`src/rtl/relu_pkg.sv`:
```
// Shared types and constants for the ReLU layer controller and its share arithmetic.
package relu_pkg;

  localparam int unsigned PIPE_DEPTH = 2;
  localparam int unsigned CNT_W      = 16;

  typedef enum logic [1:0] {
    IDLE  = 2'd0,
    RUN   = 2'd1,
    DRAIN = 2'd2,
    DONE  = 2'd3
  } state_e;

endpackage

```
`src/rtl/relu_share_unit.sv`:
```
// Combinational share arithmetic: the masked sum r1+e and the ReLU re-masking with r2.
module relu_share_unit #(
  parameter int unsigned N = 32
) (
  input  logic [N-1:0] r1_i,
  input  logic [N-1:0] e_i,
  output logic         c_o,
  output logic [N-1:0] x_o,
  input  logic         c_i,
  input  logic [N-1:0] x_i,
  input  logic [N-1:0] r2_i,
  output logic [N-1:0] res_o
);

  // The carry of r1+e marks a positive element; the final add wraps mod 2^N.
  always_comb begin
    {c_o, x_o} = (N+1)'(r1_i) + (N+1)'(e_i);
    res_o      = (c_i ? x_i : '0) + r2_i;
  end

endmodule

```
`src/rtl/relu_layer_ctrl.sv`:
```
// Job controller and two-stage pipeline for a shared-secret ReLU layer.
// Optional positive-element counter enabled by defining RELU_POS_COUNT_EN.
module relu_layer_ctrl
  import relu_pkg::*;
#(
  parameter int unsigned N   = 32,
  parameter int unsigned LEN = 16
) (
  input  logic           clk,
  input  logic           rst,
  input  logic           start,
  output logic           busy,
  output logic           done,
  input  logic           in_valid,
  output logic           in_ready,
  input  logic [2*N-1:0] in_g,
  input  logic [N-1:0]   in_e,
  output logic           out_valid,
  input  logic           out_ready,
  output logic [N-1:0]   out_data,
  output logic           out_last,
  output logic [15:0]    pos_count
);

  state_e           state_q, state_d;
  logic [CNT_W-1:0] cnt_q, cnt_d;

  logic             s1_valid_q, s1_valid_d;
  logic             s1_c_q, s1_c_d;
  logic [N-1:0]     s1_x_q, s1_x_d;
  logic [N-1:0]     s1_r2_q, s1_r2_d;
  logic             s1_last_q, s1_last_d;

  logic             out_valid_q, out_valid_d;
  logic [N-1:0]     out_data_q, out_data_d;
  logic             out_last_q, out_last_d;

  logic             s2_adv_c, s1_adv_c, in_hs_c, out_hs_c, is_last_c;
  logic             sum_c_c;
  logic [N-1:0]     sum_x_c, res_c;

  relu_share_unit #(.N(N)) u_share (
    .r1_i  (in_g[2*N-1:N]),
    .e_i   (in_e),
    .c_o   (sum_c_c),
    .x_o   (sum_x_c),
    .c_i   (s1_c_q),
    .x_i   (s1_x_q),
    .r2_i  (s1_r2_q),
    .res_o (res_c)
  );

  // Handshakes and pipeline advance conditions
  always_comb begin
    s2_adv_c  = !out_valid_q || out_ready;
    s1_adv_c  = !s1_valid_q || s2_adv_c;
    in_ready  = (state_q == RUN) && s1_adv_c;
    in_hs_c   = in_valid && in_ready;
    out_hs_c  = out_valid_q && out_ready;
    is_last_c = (cnt_q == CNT_W'(LEN - 1));
  end

  // Next state, element counter and pipeline stage loads
  always_comb begin
    state_d     = state_q;
    cnt_d       = cnt_q;
    s1_valid_d  = s1_valid_q;
    s1_c_d      = s1_c_q;
    s1_x_d      = s1_x_q;
    s1_r2_d     = s1_r2_q;
    s1_last_d   = s1_last_q;
    out_valid_d = out_valid_q;
    out_data_d  = out_data_q;
    out_last_d  = out_last_q;

    case (state_q)
      IDLE: begin
        if (start) begin
          state_d = RUN;
          cnt_d   = '0;
        end
      end
      RUN: begin
        if (in_hs_c) begin
          cnt_d = cnt_q + CNT_W'(1);
          if (is_last_c) state_d = DRAIN;
        end
      end
      DRAIN: begin
        if (out_hs_c && out_last_q) state_d = DONE;
      end
      DONE:    state_d = IDLE;
      default: state_d = IDLE;
    endcase

    if (s1_adv_c) begin
      s1_valid_d = in_hs_c;
      if (in_hs_c) begin
        s1_c_d    = sum_c_c;
        s1_x_d    = sum_x_c;
        s1_r2_d   = in_g[N-1:0];
        s1_last_d = is_last_c;
      end
    end

    // Output register only reloads on a real element so stalled data stays put
    if (s2_adv_c) begin
      out_valid_d = s1_valid_q;
      if (s1_valid_q) begin
        out_data_d = res_c;
        out_last_d = s1_last_q;
      end
    end
  end

  always_ff @(posedge clk) begin
    if (rst) begin
      state_q     <= IDLE;
      cnt_q       <= '0;
      s1_valid_q  <= 1'b0;
      s1_c_q      <= 1'b0;
      s1_x_q      <= '0;
      s1_r2_q     <= '0;
      s1_last_q   <= 1'b0;
      out_valid_q <= 1'b0;
      out_data_q  <= '0;
      out_last_q  <= 1'b0;
    end else begin
      state_q     <= state_d;
      cnt_q       <= cnt_d;
      s1_valid_q  <= s1_valid_d;
      s1_c_q      <= s1_c_d;
      s1_x_q      <= s1_x_d;
      s1_r2_q     <= s1_r2_d;
      s1_last_q   <= s1_last_d;
      out_valid_q <= out_valid_d;
      out_data_q  <= out_data_d;
      out_last_q  <= out_last_d;
    end
  end

  assign busy      = (state_q == RUN) || (state_q == DRAIN);
  assign done      = (state_q == DONE);
  assign out_valid = out_valid_q;
  assign out_data  = out_data_q;
  assign out_last  = out_last_q;

`ifdef RELU_POS_COUNT_EN
  logic [15:0] pos_q, pos_d;

  // Counts positive elements as they enter stage 1, saturating at all-ones
  always_comb begin
    pos_d = pos_q;
    if ((state_q == IDLE) && start) begin
      pos_d = '0;
    end else if (in_hs_c && sum_c_c && (pos_q != 16'hFFFF)) begin
      pos_d = pos_q + 16'd1;
    end
  end

  always_ff @(posedge clk) begin
    if (rst) pos_q <= '0;
    else     pos_q <= pos_d;
  end

  assign pos_count = pos_q;
`else
  assign pos_count = '0;
`endif

endmodule

```
`config.mk`:
```
export PLATFORM = ihp-sg13g2
export DESIGN_NAME = relu_layer_ctrl
export DESIGN_NICKNAME = d
export VERILOG_FILES = /design/src/rtl/relu_pkg.sv /design/src/rtl/relu_share_unit.sv /design/src/rtl/relu_layer_ctrl.sv
export SDC_FILE = /design/constraint.sdc
export NUM_CORES = 1
export LEC_CHECK = 0
export BUFFER_PORTS_ARGS = -buffer_cell sg13g2_buf_4
export CORE_ASPECT_RATIO = 1.4
export CORE_MARGIN = 25
export CORE_UTILIZATION = 45
export CTS_BUF_LIST = sg13g2_buf_16
export DETAILED_ROUTE_END_ITERATION = 10
export PLACE_DENSITY = 0.74
export SLEW_MARGIN = 20
export SYNTH_ARGS = -nofsm -noshare
export SYNTH_HDL_FRONTEND = slang
export SYNTH_HIERARCHICAL = 1
export SYNTH_SLANG_ARGS = --single-unit
```
`constraint.sdc`:
```
create_clock -name clk -period 3.8 [get_ports clk]
set_input_delay 0.57 -clock clk [delete_from_list [all_inputs] [get_ports clk]]
set_output_delay 0.57 -clock clk [all_outputs]
set_load 0.05 [all_outputs]
```
==> results of run 1 <==
-- synthesized netlist by cell type --
master	instances	area (um2)
a221oi_1	19	276
and2_1	27	245
a21o_1	23	292
dfrbpq_1	119	5830
nor3_2	2	32.7
nor2_1	66	479
nand2b_1	13	118
nand2_1	295	2140
and4_1	1	14.5
or3_1	7	88.9
xor2_1	41	595
or2_1	16	145
mux2_2	1	20.0
or4_1	4	58.1
nand3_1	23	209
nand3b_1	4	50.8
and3_1	10	127
a21oi_1	162	1470
tiehi	1	7.26
nor4_1	15	163
nor2_2	2	21.8
nand4_1	8	87.1
or3_2	3	43.5
buf_1	72	523
mux2_1	1	18.1
and4_2	2	32.7
inv_1	51	278
inv_4	1	10.9
nor2b_2	1	12.7
nor4_2	1	21.8
nor2b_1	9	81.6
o21ai_1	95	862
nor3_1	19	172
buf_2	10	90.7
or2_2	3	32.7
buf_8	12	283
a21oi_2	6	87.1
tielo	1	7.26
xnor2_1	92	1340
buf_4	12	174
a22oi_1	21	228
-- critical path: cells and delay by family, from the launching register on --
family          cells  cell delay [ns]
compound gates     11             1.80
buf+inv             1             0.18
flops               1             0.26
simple gates        7             0.83
-- logic make-up after synthesis --
kind of cell	count (synthesis)
AO/OA/AOI/OAI	326
XOR/XNOR	133
buffers and inverters	158
flip-flops	119
multiplexers	2
other	2
AND/OR/NAND/NOR	531
-- where the power goes --
group | internal, mW | total (mW) | switching (mW)
registers | 1.75 | 1.78 | 0.0349
clock network | 1.87 | 2.49 | 0.616
logic | 0.161 | 0.374 | 0.214
-- registers in the layout (all words and copies together), names as in the netlist --
signal,flops
s1_last_q,1
s1_valid_q,1
out_data,32
s1_r2_q,32
s1_x_q,32
state_q,2
out_valid,1
cnt_q,16
s1_c_q,1
out_last,1
-- final cells by class --
cell class | instances | area, um2 | share of cell area, %
clock buffer | 49 | 2220 | 10.3
clock inverter | 9 | 49.0 | 0.228
inverter | 52 | 288 | 1.34
multi-input combinational | 992 | 9560 | 44.5
sequential | 119 | 5830 | 27.1
tie | 135 | 980 | 4.56
timing repair buffer | 215 | 2560 | 11.9
-- layer usage --
metal | share of wire [%] | global-route usage [%] | routed length, um
Metal4 | 2.7 | 0.0666 | 953
Metal3 | 45 | 12.8 | 15800
Metal5 | 0.037 | 0 | 13
Metal2 | 52 | 19.5 | 18400
-- stage by stage --
stage	util (%)	hold WS (ns)
after detailed placement	52.2	0.290
after global placement	52.2	0.282
after CTS	58.4	0.296
final	58.4	0.294
after floorplan	-	0.273
after global routing	58.4	0.310
-- path summary, 6_finish.rpt --
check / startpoint / cells after the start / endpoint
setup reg to reg: s1_c_q / 19 / out_data[31]
hold reg to reg: out_data[15] / 2 / out_data[15]
setup / recovery: s1_c_q / 19 / out_data[31]
hold / removal: out_data[15] / 2 / out_data[15]
==> flow_summary_export.csv, run 1 <==
group,metric,value,unit
run_status,status,"complete, but fails checks",
run_status,failed_checks,"fanout limit",
worst_setup_path,end_kind,"flop",
route,antenna_left,0,
synthesis,synthCells,1271,
timing,setup_ws,0.612,ns
power_and_ir_drop,leakage,1100,nW
floorplan,core,36800,um2
clock_tree,clk_latency,0.29,ns
cells_and_area,n_antenna_cell,0,
floorplan,pin_count,154,
route,drt_iter0_drc,457,
route,viasPerCell,5.68,
worst_setup_path,startpoint_type,"flop",
worst_setup_path,path_max_fanout,7,
grt,grt_pass1_vias,8968,
timing,slew_headroom,85.6,%
floorplan,die_w,213,um
power_and_ir_drop,peakVddDrop,0.00575,V
worst_setup_path,required,3.96,ns
placement,port_buffers,137,
clock_tree,cts-resized-gates,0,
synthesis,synth_area_per_cell,13.2,um2
synthesis,synth_comb_area_leader,"simple AND/OR/NAND/NOR gates",
grt,grt_max_degree,17,
clock_tree,post-cts-setup-buffer-count,0,
grt,antenna_found_initial,0,
synthesis,synth_compound_area_share,19.2,%
cells_and_area,fill_cells,2015,
timing,fmax,314,MHz
cells_and_area,finalNetCount,1665,
grt,grt_pass1_wl,55900,um
timing,final_max_slew_viol_count,0,
route,drc,0,
clock_tree,hold_buffers,0,
cells_and_area,layout-drive-gt1-share,13.4,%
floorplan,nWellTaps,0,
route,drtPass1Iterations,7,
synthesis,synthesis.area,16800,um2
grt,overflow,0,
timing,finalCriticalPeriod,3.19,ns
power_and_ir_drop,finalPower,4.65,mW
clock_tree,clock-sinks,119,
placement,gp_congestion,0.540,
run,drv_cap,0,
synthesis,ys_types,41,
cells_and_area,final_cell_count_no_fill,1571,
route,wirelength,35100,um
synthesis,muxShareOfSynthArea,0.227,%
timing,drv_fanout,1,
timing,tightest_slew,0.361,ns
clock_tree,clock-root-buffer,"buf_16",
timing,post-route-period-util,83.9,%
synthesis,yosysSeqAreaShare,34.8,%
timing,rsz0062_at_grt,"no",
placement,dp_slack,0.641,ns
floorplan,die-area,59300,um2
floorplan,floorplan.initialDensity,45.6,%
worst_setup_path,crit_top_cell,"a221oi_1",
worst_setup_path,reg2reg_setup_slack,0.61,ns
floorplan,die_h,278,um
clock_tree,ctsLongestPathBuffers,3,
synthesis,yosysWarnings,4,
clock_tree,clkTransAtPathRegs,0.02,ns
placement,hpwl,28200,um
placement,place_area,19200,um2
worst_setup_path,worstPathArrival,3.35,ns
synthesis,synth.ff_latch_count,119,
clock_tree,tritoncts,"done",
grt,grt_usage,7.93,%
power_and_ir_drop,power_density,216,nW/um2
timing,setup_tns,0,ns
min_path,hold_path_class,"flop to flop",
worst_setup_path,max_stage_delay,0.28,ns
synthesis,synth-xor-area-share,11.5,%
clock_tree,h-tree-depth,5,
route,wire_per_inst,22.4,um
synthesis,yosys.area_share.simple,26.1,%
route,vias,8924,
worst_setup_path,cp_slowest_cell,"a221oi_1",
clock_tree,cts_buffers,49,
timing,setup_viol,0,
placement,dpl.cell_count,1513,
timing,fin_skew,0.0119,ns
cells_and_area,final_cell_mix,"nand2_1, a21oi_1, buf_4",
timing,hold_viol,0,
floorplan,rows,60,
worst_setup_path,path_cells,"buf_1 -> o21ai_1 -> nand3b_1 -> a221oi_1 -> or2_1 -> a22oi_1 -> a221oi_1 -> o21ai_1 -> a21oi_2 -> nor4_1 -> nor4_1 -> a221oi_1 -> a21o_1 -> a221oi_1 -> a21o_1 -> nor4_2 -> or4_1 -> nand2_1 -> a21oi_1",
worst_setup_path,path_class,"flop to flop",
cells_and_area,final_common_cell,"nand2_1",
cells_and_area,stdcell_area,21500,um2
cells_and_area,area_delta_synth_final,28.2,%
No activity file was read; power rests on OpenSTA's default activity.
==> inputs of run 2 (changes only) <==
--- a/config.mk
+++ b/config.mk
@@ -5,13 +5,14 @@
 export SDC_FILE = /design/constraint.sdc
 export NUM_CORES = 1
 export LEC_CHECK = 0
+export ABC_AREA = 1
 export BUFFER_PORTS_ARGS = -buffer_cell sg13g2_buf_4
 export CORE_ASPECT_RATIO = 1.4
 export CORE_MARGIN = 25
 export CORE_UTILIZATION = 45
 export CTS_BUF_LIST = sg13g2_buf_16
 export DETAILED_ROUTE_END_ITERATION = 10
-export PLACE_DENSITY = 0.74
+export PLACE_DENSITY = 0.77
 export SLEW_MARGIN = 20
 export SYNTH_ARGS = -nofsm -noshare
 export SYNTH_HDL_FRONTEND = slang
==> constraint.sdc (replaced) <==
create_clock -name clk -period 2.8 [get_ports clk]
set_input_delay 0.42 -clock clk [delete_from_list [all_inputs] [get_ports clk]]
set_output_delay 0.42 -clock clk [all_outputs]
set_load 0.05 [all_outputs]
==> run 2 against run 1 <==
The run still ends with fanout limit unresolved. Synthesized area is 14% lower. Die area is 11% lower. Final cell count is 5.9% lower. Combinational power grew to 3.2 times the previous value. First-iteration DRC count is 3.9% higher. Cell area is 8.4% lower. Register-to-register slack worse by 0.57 ns. Hold slack worse by 0.011 ns. Largest cell class unchanged. Routed wire length is 15% lower. Core utilization is 4.6 points higher.
==> flow_summary_export.csv, run 2 <==
group,metric,value,unit
cells_and_area,layout-drive-gt1-share,16.6,%
route,metal2Wirelength,16900,um
timing,fmax,363,MHz
clock_tree,clk_latency,0.29,ns
synthesis,synth_common_cells,"inv_1, a21oi_1, o21ai_1, dfrbpq_1, nand2_1",
power_and_ir_drop,power_density,374,nW/um2
timing,hold_viol,0,
timing,drv_fanout,1,
grt,antenna_found_initial,0,
synthesis,yosysSeqAreaShare,40.5,%
placement,hpwl,23700,um
clock_tree,clock-sinks,119,
cells_and_area,area_delta_synth_final,36.9,%
synthesis,synthCells,1136,
clock_tree,clock-root-buffer,"buf_16",
floorplan,pin_count,154,
placement,gp_congestion,0.516,
clock_tree,hold_buffers,0,
synthesis,ys_types,31,
grt,overflow,0,
timing,slew_headroom,87.4,%
route,wirelength,29900,um
worst_setup_path,startpoint_type,"flop",
route,wire_per_inst,20.2,um
cells_and_area,final_common_cell,"inv_1",
clock_tree,h-tree-depth,5,
worst_setup_path,r2r-start,"s1_c_q",
grt,grt_usage,7.68,%
grt,grt_max_degree,17,
worst_setup_path,reg2reg_setup_slack,0.05,ns
power_and_ir_drop,leakage,868,nW
cells_and_area,stdcell_area,19700,um2
timing,post-route-period-util,98.4,%
synthesis,synth.ff_latch_count,119,
route,drtPass1Iterations,4,
clock_tree,clkTransAtPathRegs,0.02,ns
run_status,failed_checks,"fanout limit",
route,drc,0,
worst_setup_path,end_kind,"flop",
route,drt_iter0_drc,475,
grt,grt_pass1_wl,47500,um
clock_tree,tritoncts,"done",
power_and_ir_drop,peakVddDrop,0.00448,V
worst_setup_path,r2r_cells,26,
floorplan,rows,55,
floorplan,die_w,201,um
run_status,status,"complete, but fails checks",
timing,final_max_slew_viol_count,0,
timing,hold-worst-slack,0.283,ns
synthesis,synth_area_per_cell,12.7,um2
clock_tree,cts_buffers,49,
cells_and_area,final_cell_mix,"inv_1, a21oi_1, o21ai_1",
worst_setup_path,required,2.96,ns
worst_setup_path,path_max_fanout,7,
placement,place_area,17300,um2
worst_setup_path,r2r_end,"out_data[24]",
clock_tree,ctsLongestPathBuffers,3,
cells_and_area,fill_cells,1615,
min_path,hold_end,"s1_r2_q[12]",
cells_and_area,n_antenna_cell,0,
route,viasPerCell,5.20,
route,wl_metal3,12200,um
synthesis,yosys.area.top_type,"dfrbpq_1",
synthesis,synth-main-ff-cell,"dfrbpq_1",
floorplan,die_h,261,um
floorplan,nWellTaps,0,
cells_and_area,finalNetCount,1573,
route,dr_wl_metal4,781,um
worst_setup_path,worstPathArrival,2.92,ns
synthesis,yosysWarnings,4,
timing,finalCriticalPeriod,2.75,ns
timing,setup_viol,0,
min_path,min_delay_path_depth,2,
route,antenna_left,0,
grt,grt_pass1_vias,7735,
timing,rsz0062_at_grt,"yes",
min_path,holdCritStartpoint,"s1_r2_q[12]",
floorplan,die-area,52600,um2
route,vias,7688,
synthesis,synthesis.area,14400,um2
floorplan,floorplan.initialDensity,46.0,%
placement,port_buffers,137,
timing,tightest_slew,0.315,ns
synthesis,yosysMostFrequentCell,"inv_1",
worst_setup_path,path_class,"flop to flop",
run,drv_cap,0,
timing,fin_skew,0.0102,ns
floorplan,core,31200,um2
min_path,hold_path_class,"flop to flop",
synthesis,yosysTopAreaCellShare,40.5,%
synthesis,synthTopCellsByArea,"dfrbpq_1, a21oi_1, o21ai_1, inv_1, nand2_1",
run 2: cell types whose count changed after synthesis, moves of 23 or more:
| cell | delta |
|---|---|
| and2_1 | -23 |
| inv_1 | +159 |
| nand2_1 | -176 |
| nand2_2 | +43 |
| o21ai_1 | +46 |
| xnor2_1 | -49 |
run 2: critical path: stages, from the launching register on:
cell	delay (ns)
dfrbpq_2	0.23
nand3_1	0.19
o21ai_1	0.23
nand2_2	0.10
nand2_2	0.04
nand3_1	0.09
nand3_1	0.07
nand3_1	0.10
nand2_2	0.06
nand2_2	0.05
nand2_2	0.04
nand2b_2	0.05
nand2_2	0.03
nand3_1	0.09
nand2_2	0.08
o21ai_1	0.09
o21ai_1	0.14
nand2_2	0.08
o21ai_1	0.12
nand2_2	0.07
o21ai_1	0.13
buf_1	0.10
nand2_1	0.08
o21ai_1	0.13
xnor2_1	0.11
o21ai_1	0.08
a21oi_1	0.06
run 2: power breakdown:
part / internal, mW / switching [mW]
registers: 2.69 / 0.118
clock network: 2.54 / 0.813
logic: 0.441 / 0.752
run 2: cell type report:
cell class | instances | area, um2 | share of cell area, %
clock inverters | 9 | 49.0 | 0.249
multi-input cells | 747 | 6930 | 35.2
repair buffers | 208 | 2510 | 12.7
flip-flops and latches | 119 | 5830 | 29.6
inverters | 212 | 1160 | 5.88
tie cells | 135 | 980 | 4.98
clock buffers | 49 | 2220 | 11.3
run 2: repair_timing:
| item | CTS | global route |
|---|---|---|
| gates resized for setup | 0 | 7 |
| setup buffers | 0 | 11 |
| hold endpoints to repair | 0 | 0 |
| endpoints found under the setup margin | 0 | 8 |
run 2: cells by family (layout without fill, tap and decap cells):
logic type,Yosys count,after routing,synth area share [%]
simple gates,392,392,23.1
compound gates,292,292,18.6
buf+inv,268,478,11.3
flops,119,119,40.5
xor+xnor,63,63,6.36
other cells,2,135,0.101
run 2: how the worst max path moves through the flow:
| stage | startpoint | to | slack [ns] |
|---|---|---|---|
| after detailed placement | in_e[0] | s1_x_q[31] | -0.05 |
| after floorplan | in_e[1] | s1_x_q[30] | 0.32 |
| after CTS | s1_c_q | out_data[30] | 0.002 |
| after global routing | s1_c_q | out_data[24] | -0.15 |
| after global placement | in_e[1] | s1_x_q[30] | 0.05 |
| final | s1_c_q | out_data[24] | 0.05 |
run 2: routing by layer:
metal | vias up | GRT usage (%) | share of wire [%]
Metal3 | 154 | 11.4 | 41
Metal5 | - | 0 | 0
Metal1 | 4223 | - | -
Metal4 | 0 | 0.0497 | 2.6
Metal2 | 3311 | 20.1 | 57
run 2: through the flow:
| stage | std cells | power (mW) | TNS (ns) | util [%] | setup WS (ns) |
|---|---|---|---|---|---|
| after CTS | 1468 | 7.37 | 0 | 62.7 | 0.00199 |
| final | 1479 | 7.36 | 0 | 63.0 | 0.0452 |
| after global routing | 1479 | 7.64 | -0.626 | 63.0 | -0.148 |
| after floorplan | 1269 | 3.63 | 0 | - | 0.316 |
| after detailed placement | 1410 | 3.99 | -0.0813 | 55.4 | -0.0483 |
| after global placement | 1410 | 3.96 | 0 | 55.4 | 0.0550 |
==> inputs of run 3 (changes only) <==
--- a/config.mk
+++ b/config.mk
@@ -6,13 +6,13 @@
 export NUM_CORES = 1
 export LEC_CHECK = 0
 export ABC_AREA = 1
-export BUFFER_PORTS_ARGS = -buffer_cell sg13g2_buf_4
 export CORE_ASPECT_RATIO = 1.4
 export CORE_MARGIN = 25
 export CORE_UTILIZATION = 45
 export CTS_BUF_LIST = sg13g2_buf_16
 export DETAILED_ROUTE_END_ITERATION = 10
-export PLACE_DENSITY = 0.77
+export DONT_BUFFER_PORTS = 1
+export PLACE_DENSITY = 0.71
 export SLEW_MARGIN = 20
 export SYNTH_ARGS = -nofsm -noshare
 export SYNTH_HDL_FRONTEND = slang
==> run 3 against run 2 <==
The flow still finishes with violations (fanout limit). Sequential share of layout area increased by 3.3 points. Global-route usage decreased by 0.39 points. Fmax increased by 7.2%. Critical path depth increased by 1. Die area unchanged. Worst setup slack improved by 0.18 ns. Critical path type unchanged. Largest power group unchanged.
==> flow_summary_export.csv, run 3 (synthesis results as in run 2) <==
group,metric,value,unit
timing,setup_viol,0,
cells_and_area,multi_input_area,6920,um2
grt,grt_usage,7.29,%
worst_setup_path,end_kind,"flop",
floorplan,die_h,261,um
worst_setup_path,startpoint_type,"flop",
floorplan,floorplan.initialDensity,46.0,%
timing,final_max_slew_viol_count,0,
placement,dp_slack,0.0312,ns
floorplan,die_w,201,um
worst_setup_path,critPathBufInv,0,
worst_setup_path,cp_slowest_cell,"dfrbpq_2",
cells_and_area,seqCellArea,5830,um2
cells_and_area,final_util,56.7,%
timing,slew_headroom,87.0,%
cells_and_area,finalNetCount,1439,
power_and_ir_drop,power_density,405,nW/um2
grt,antenna_found_initial,0,
floorplan,rows,55,
grt,grt_pass1_vias,7007,
floorplan,pin_count,154,
timing,fin_skew,0.0124,ns
placement,dpl.cell_count,1274,
run,drv_cap,0,
cells_and_area,n_antenna_cell,0,
cells_and_area,final_common_cell,"inv_1",
route,drtPass1Iterations,5,
clock_tree,tritoncts,"done",
cells_and_area,layout-drive-gt1-share,8.10,%
timing,post-route-period-util,91.8,%
worst_setup_path,max_stage_delay,0.21,ns
timing,fmax,389,MHz
timing,setup_ws,0.230,ns
placement,port_buffers,0,
route,vias,7176,
worst_setup_path,crit_top_cell,"nand2_2",
worst_setup_path,path_max_fanout,4,
worst_setup_path,worstPathArrival,2.74,ns
clock_tree,clkTransAtPathRegs,0.02,ns
cells_and_area,final_cell_mix,"inv_1, a21oi_1, o21ai_1",
min_path,hold_path_class,"input port to flop",
grt,overflow,0,
worst_setup_path,r2r-start,"s1_c_q",
placement,gp_congestion,0.528,
worst_setup_path,startpoint,"s1_c_q",
grt,grt_pass1_wl,43900,um
route,drt_iter0_drc,410,
timing,rsz0062_at_grt,"yes",
timing,tightest_slew,0.327,ns
run_status,failed_checks,"fanout limit",
cells_and_area,final_cell_count_no_fill,1345,
clock_tree,clock-sinks,119,
route,antenna_left,0,
clock_tree,h-tree-depth,5,
route,drc,0,
timing,finalCriticalPeriod,2.57,ns
grt,grt_max_degree,17,
clock_tree,cts_buffers,49,
timing,drv_fanout,1,
timing,hold_viol,0,
worst_setup_path,required,2.97,ns
route,wirelength,28300,um
route,wire_per_inst,21.0,um
floorplan,die-area,52600,um2
clock_tree,clk_latency,0.29,ns
clock_tree,clock-root-buffer,"buf_16",
route,viasPerCell,5.34,
placement,hpwl,23000,um
floorplan,core,31200,um2
floorplan,nWellTaps,0,
min_path,holdCritStartpoint,"rst",
power_and_ir_drop,peakVddDrop,0.00739,V
worst_setup_path,path_class,"flop to flop",
clock_tree,hold_buffers,0,
cells_and_area,stdcell_area,17700,um2
worst_setup_path,critPathTopFamily,"simple AND/OR/NAND/NOR gates",
power_and_ir_drop,finalPower,7.18,mW
placement,place_area,15300,um2
cells_and_area,fill_cells,1804,
run_status,status,"complete, but fails checks",
power_and_ir_drop,leakage,941,nW
clock_tree,ctsLongestPathBuffers,3,
cells_and_area,area_delta_synth_final,23.3,%
-- run 3: report_power, final --
group | internal [mW] | switching (mW)
clock | 2.54 | 0.811
combinational | 0.314 | 0.604
sequential | 2.69 | 0.221
-- run 3: metal layers --
layer	wire, um	up-vias	track usage (%)
Metal1	-	3963	-
Metal4	816	2	0
Metal2	15400	3073	18.5
Metal3	12100	138	11.3
Metal5	8	-	0
-- run 3: what timing repair did --
item,in CTS,in global routing
setup buffers,0,13
endpoints found under the setup margin,0,6
gates resized for setup,0,7
-- run 3: through the flow --
stage | setup TNS [ns] | hold slack [ns]
global route | -0.0422 | 0.135
finish | 0 | 0.185
CTS | 0 | 0.161
global placement | 0 | 0.276
floorplan | 0 | 0.266
detailed placement | 0 | 0.278
-- run 3: cell type report --
cell class | count | area share [%]
clock inverter | 9 | 0.276
sequential | 119 | 32.9
multi-input combinational | 747 | 39.0
tie | 135 | 5.53
timing repair buffer | 74 | 3.18
clock buffer | 49 | 12.5
inverter | 212 | 6.53
-- run 3: final timing paths --
path	to	slack (ns)	cells past startpoint
min reg2reg	s1_x_q[17]	0.28	2
min	out_valid	0.18	1
max	out_data[30]	0.23	27
max reg2reg	out_data[30]	0.23	27
